--- config.mk ---
export PLATFORM = asap7
export DESIGN_NAME = conv_row_pe
export DESIGN_NICKNAME = d
export VERILOG_FILES = /design/src/rtl/conv_row_pe.sv
export SDC_FILE = /design/constraint.sdc
export NUM_CORES = 1
export LEC_CHECK = 0
export BUFFER_PORTS_ARGS = -buffer_cell BUFx2_ASAP7_75t_R
export CAP_MARGIN = 20
export CORE_MARGIN = 0.5
export CORE_UTILIZATION = 50
export CORNER = BC
export DETAILED_ROUTE_END_ITERATION = 7
export GPL_ROUTABILITY_DRIVEN = 0
export HOLD_SLACK_MARGIN = 3.0
export PLACE_DENSITY = 0.81
export SETUP_SLACK_MARGIN = 15.0
export SYNTH_ARGS = -nofsm -noshare
export SYNTH_HDL_FRONTEND = slang
export SYNTH_SLANG_ARGS = --single-unit
--- constraint.sdc ---
# times in ps, capacitances in fF
create_clock -name clk -period 450 [get_ports clk]
set_clock_uncertainty 20 [all_clocks]
set_input_delay 0 -clock clk [delete_from_list [all_inputs] [get_ports clk]]
set_output_delay 0 -clock clk [all_outputs]
set_load 5 [all_outputs]
--- src/rtl/conv_row_pe.sv ---
// Row PE: holds one 5-tap weight row, slides it over a 7-pixel ifmap row, emits packed 8-bit products.
// Toggle req/ack on both sides; no pixel is taken while a product word is outstanding.
module conv_row_pe #(
  parameter int DATA_W = 8,
  parameter int TAPS   = 5,
  parameter int MAP_W  = 7
) (
  input  logic                   clk,
  input  logic                   reset,
  input  logic                   w_load,
  input  logic [TAPS*DATA_W-1:0] w_data,
  output logic                   w_ready,
  input  logic                   in_req,
  input  logic [DATA_W-1:0]      in_data,
  output logic                   in_ack,
  output logic                   out_req,
  output logic [TAPS*DATA_W-1:0] out_data,
  input  logic                   out_ack,
  output logic                   row_done,
  output logic                   busy
);

  localparam int COL_W = $clog2(MAP_W + 1);
  localparam logic [COL_W-1:0] TAPS_C  = COL_W'(TAPS);
  localparam logic [COL_W-1:0] MAP_W_C = COL_W'(MAP_W);

  typedef enum logic [1:0] {S_NOWGT, S_ACCEPT, S_MUL, S_SEND} state_t;

  state_t                   r_state, w_state_nxt;
  logic [DATA_W-1:0]        r_w   [TAPS];
  logic [DATA_W-1:0]        r_win [TAPS];
  logic [COL_W-1:0]         r_col;
  logic                     r_in_ack, r_out_req, r_row_done;
  logic [TAPS*DATA_W-1:0]   r_out_data;

  logic                     w_pending, w_ready_int;
  logic [COL_W-1:0]         w_col_inc;
  logic                     w_wgt_lat, w_pix_acc, w_do_mul, w_row_end;
  logic [DATA_W-1:0]        w_prod [TAPS];

  assign w_pending   = (in_req != r_in_ack);
  assign w_ready_int = (r_state == S_NOWGT) || ((r_state == S_ACCEPT) && (r_col == '0));
  assign w_col_inc   = r_col + 1'b1;

  assign w_ready  = w_ready_int;
  assign busy     = ~w_ready_int;
  assign in_ack   = r_in_ack;
  assign out_req  = r_out_req;
  assign out_data = r_out_data;
  assign row_done = r_row_done;

  // Products are kept to DATA_W bits: the adder stage only takes the low byte.
  always_comb begin
    for (int i = 0; i < TAPS; i++) begin
      w_prod[i] = r_win[i] * r_w[i];
    end
  end

  always_ff @(posedge clk or negedge reset) begin
    if (!reset) r_state <= S_NOWGT;
    else        r_state <= w_state_nxt;
  end

  always_comb begin
    w_state_nxt = r_state;
    w_wgt_lat   = 1'b0;
    w_pix_acc   = 1'b0;
    w_do_mul    = 1'b0;
    w_row_end   = 1'b0;
    case (r_state)
      S_NOWGT: begin
        if (w_load) begin
          w_wgt_lat   = 1'b1;
          w_state_nxt = S_ACCEPT;
        end
      end
      S_ACCEPT: begin
        // A weight load wins over a pending pixel; the pixel waits one cycle.
        if (w_load && w_ready_int) begin
          w_wgt_lat = 1'b1;
        end else if (w_pending) begin
          w_pix_acc = 1'b1;
          if (w_col_inc >= TAPS_C) w_state_nxt = S_MUL;
        end
      end
      S_MUL: begin
        w_do_mul    = 1'b1;
        w_state_nxt = S_SEND;
      end
      S_SEND: begin
        if (out_ack == r_out_req) begin
          w_state_nxt = S_ACCEPT;
          w_row_end   = (r_col == MAP_W_C);
        end
      end
      default: w_state_nxt = S_NOWGT;
    endcase
  end

  always_ff @(posedge clk or negedge reset) begin
    if (!reset) begin
      for (int i = 0; i < TAPS; i++) begin
        r_w[i]   <= '0;
        r_win[i] <= '0;
      end
      r_col      <= '0;
      r_in_ack   <= 1'b0;
      r_out_req  <= 1'b0;
      r_out_data <= '0;
      r_row_done <= 1'b0;
    end else begin
      r_row_done <= w_row_end;
      if (w_wgt_lat) begin
        for (int i = 0; i < TAPS; i++) r_w[i] <= w_data[i*DATA_W +: DATA_W];
      end
      if (w_pix_acc) begin
        for (int i = 0; i < TAPS-1; i++) r_win[i] <= r_win[i+1];
        r_win[TAPS-1] <= in_data;
        r_in_ack      <= in_req;
        r_col         <= w_col_inc;
      end
      if (w_do_mul) begin
        for (int i = 0; i < TAPS; i++) r_out_data[i*DATA_W +: DATA_W] <= w_prod[i];
        r_out_req <= ~r_out_req;
      end
      if (w_row_end) begin
        r_col <= '0;
        for (int i = 0; i < TAPS; i++) r_win[i] <= '0;
      end
    end
  end

endmodule

==> results.md <==
* M4 wire length at approximately 340 um
* Global Route M4 Usage at 0.0232
* Pint at 0.00258 W
* Total Wirelength at 3.16 mm
* Async set-reset flop share out of synthesis at 1.00
* Critical path peak fanout at 7
* Synthesis-stage register bit count at about 130
* CTS max path bufs at 2
* Clk pin slew, worst setup/hold paths at 12 ps
* Share of layout cells above drive strength 1 at 0.518
* DR pass1 iterations at 4
* Power per cell area at about 23000 nW/um^2
* CTS Buf Count at 17
* Vias in the first global route at between 10000 and 15000
* RSZ-0062 raised after global routing: true
* Die Width at 18.0 um
* P_sw at 0.00184 W
* Residual DRC at 0
* Achievable Freq at between 2 and 2.5 GHz
* ANT cells at 0
* Fin crit share at 0.944
* Yosys top cell area share at 0.336
* Post-DP HPWL at 1.95 mm
* Routed length per instance at around 1.8 um
* Register-to-Register Path Depth at 13
* Hold Startpoint: in_req
* Hold Path Depth at 8
* First-pass GRT wire length at 4.87 mm
* ANT nets after route at 0
* CTS H-tree depth at 4
* Area Overhead vs Synth at 32.1%
* CTS tree: built
* Switching portion of total power at 0.415
* Combinational group share of total power at 0.687
* PnR worst setup slack at roughly 25 ps
* Die area at 324 um^2
* DRT iter0 DRCs at roughly 240
* WP data required at 478 ps
* Final hold vios at 0
* Synth unique cells at 32
* Main synth FF type: DFFASRHQNx1
* Initial core utilization at 0.510
* Routing usage on M3 at 0.261
* Syn_area_per_cell at approximately 0.14 um^2
* Seq pwr share at 0.205
* Final Net Count at roughly 1700
* Final Max Tran Viols at 0
* Clock network fraction of total power at 0.108
* Routed length on M2 at 1.01 mm
* Die Height at 18.0 um
* Area after DPL at 159 um^2
* Core area at 283 um^2
* Register area share after synthesis at 0.336
* P_leak at 111 nW
* Worst flop-to-flop path endpoint: out_data[39]
* Maximum number of pins on one net before global-route repair at 74
* Post-synthesis instance total at 1027
* Max_cap viols at 0
* Number of buffers added on ports at 97
* Crit path arrival time at 453 ps
* Cell area after synthesis at around 140 um^2
* Ports at 98
* Hold endpoint: in_ack
* Area leader, netlist: DFFASRHQNx1
* CTS root buffer: BUFx4
* Post-CTS sizing at 0
* Total of warnings raised by yosys at 1
* GRT overflow at 0
* Worst-margin pin slew at 292 ps
* Layer with the highest usage: M3
* Hold Crit Class: in -> reg
* Clk sinks at about 130
* Total track usage at 0.118
* VDD IR max at 8040 uV
* Core Rows at 62
* Hold Slack at between 5 and 6 ps
* Final setup vio count at 0
* Minimum clock period at 425 ps
* M3 WL at 1.71 mm
* Relative slew slack at 0.0873
* M2 global-route usage at 0.258
* Flop2flop setup slack at between 20 and 30 ps
* Final TNS setup at 0 ps
* Via count at 11080
* Startpoint types: flip-flop
* Synth area leaders: DFFASRHQNx1, XNOR2x2, NOR2x1
* Skew-Pair Late Insertion Delay at 65 ps
* Setup crit end kind: flip-flop
* Final instance area at around 190 um^2
* Critical path class: reg -> reg
* Dpl ws at 26.9 ps
* Status: completed
* Reg2reg start: r_win[3]
* Via density at 6.37
power by group through the flow:
stage | combinational [W] | clock [W] | sequential, W
after floorplan | 0.00260 | 0 | 0.000823
after global routing | 0.00314 | 0.000493 | 0.000918
after global placement | 0.00277 | 0 | 0.000911
after detailed placement | 0.00280 | 0 | 0.000912
after CTS | 0.00296 | 0.000476 | 0.000904
final | 0.00304 | 0.000476 | 0.000908
kinds of logic after synthesis:
kind of cell,count (synthesis),synth area share
other,1,0.000303
buffers and inverters,190,0.0758
and+or+nand+nor,320,0.196
xor gates and xnor gates,160,0.178
DFF,128,0.336
AOI/OAI and AO/OA,153,0.118
adders and majority gates,75,0.0954
cell type report:
cell class	count	area [um^2]
clock buffers	22	4.32
clock inverters	10	0.889
fillers	1314	92.1
inverters	115	5.03
multi-input cells	708	84.9
flip-flops and latches	128	48.5
well taps	124	3.62
tie cells	128	5.60
repair buffers	505	38.0
how the worst max path moves through the flow:
stage | to | startpoint | slack, ps | depth (start not counted)
after floorplan | out_data[31] | r_win[8] | 19 | 16
after global placement | out_data[7] | r_w[35] | 32 | 13
after detailed placement | out_data[7] | r_w[35] | 27 | 13
after CTS | out_data[7] | r_w[35] | 24 | 13
after global routing | out_data[31] | r_win[9] | 15 | 14
final | out_data[39] | r_win[3] | 25 | 13
registers in the layout (all words and copies together) (netlist names):
register	count
out_data	40
r_w	40
r_win	40
r_col	3
r_state	2
in_ack	1
out_req	1
row_done	1
layout by cell type, fill, tap and decap left out, types with 2 or more instances in the layout:
| cell | count |
|---|---|
| INVx1 | 115 |
| FAx1 | 54 |
| OA211x2 | 15 |
| INVx4 | 5 |
| BUFx3 | 51 |
| BUFx2 | 452 |
| MAJx2 | 21 |
| OAI22x1 | 40 |
| OR3x1 | 27 |
| OA21x2 | 21 |
| BUFx10 | 16 |
| OR2x2 | 64 |
| BUFx12 | 3 |
| TIEHIx1 | 128 |
| XNOR2x2 | 112 |
| AO221x1 | 2 |
| DFFASRHQNx1 | 128 |
| NAND2x1 | 20 |
| BUFx6f | 2 |
| NOR2x1 | 163 |
| XNOR2x1 | 6 |
| AOI211x1 | 2 |
| XOR2x2 | 42 |
| OAI21x1 | 5 |
| INVx5 | 3 |
| OR5x1 | 3 |
| OR4x1 | 8 |
| AO21x1 | 66 |
| INVx3 | 2 |
| AND3x1 | 8 |
| AND2x2 | 23 |
cells in the mapped netlist (all sizes together) (21+ instances only):
library cell and count:
NAND2 21, OA21 21, INV 115, MAJ 21
XOR2 42, NOR2 163, AND2 23, XNOR2 118
OR3 28, OR2 64, DFFASRHQN 128, OAI22 40
AO21 66, FA 54, BUF 75
timing repair:
action,4_1_cts,5_1_grt
setup buffers,0,7
endpoints found under the hold margin,182,25
setup endpoints to repair,0,3
hold buffers,279,76
stage by stage:
| stage | total power [W] | std cells | util |
|---|---|---|---|
| after floorplan | 0.00343 | 1154 | - |
| after global placement | 0.00368 | 1345 | 0.561 |
| after detailed placement | 0.00371 | 1346 | 0.562 |
| after CTS | 0.00435 | 1657 | 0.653 |
| after global routing | 0.00455 | 1740 | 0.675 |
| final | 0.00442 | 1740 | 0.675 |
worst max-delay path: stages, from the launching register on:
cell and delay (ps):
DFFASRHQNx1 68, NOR2x1 26, XOR2x2 29, XNOR2x2 26, OR3x1 26, FAx1 35, INVx1 14, FAx1 47
INVx1 15, MAJx2 22, XNOR2x2 21, XNOR2x2 25, XNOR2x2 20, AO21x1 13
metal layers:
layer | up-vias | share of wire
M7 | - | 0
M6 | 0 | 0
M4 | 110 | 0.11
M5 | 0 | 0.031
M2 | 6096 | 0.32
M3 | 762 | 0.54
M1 | 4112 | -
Power figures use the tool's default switching activity.
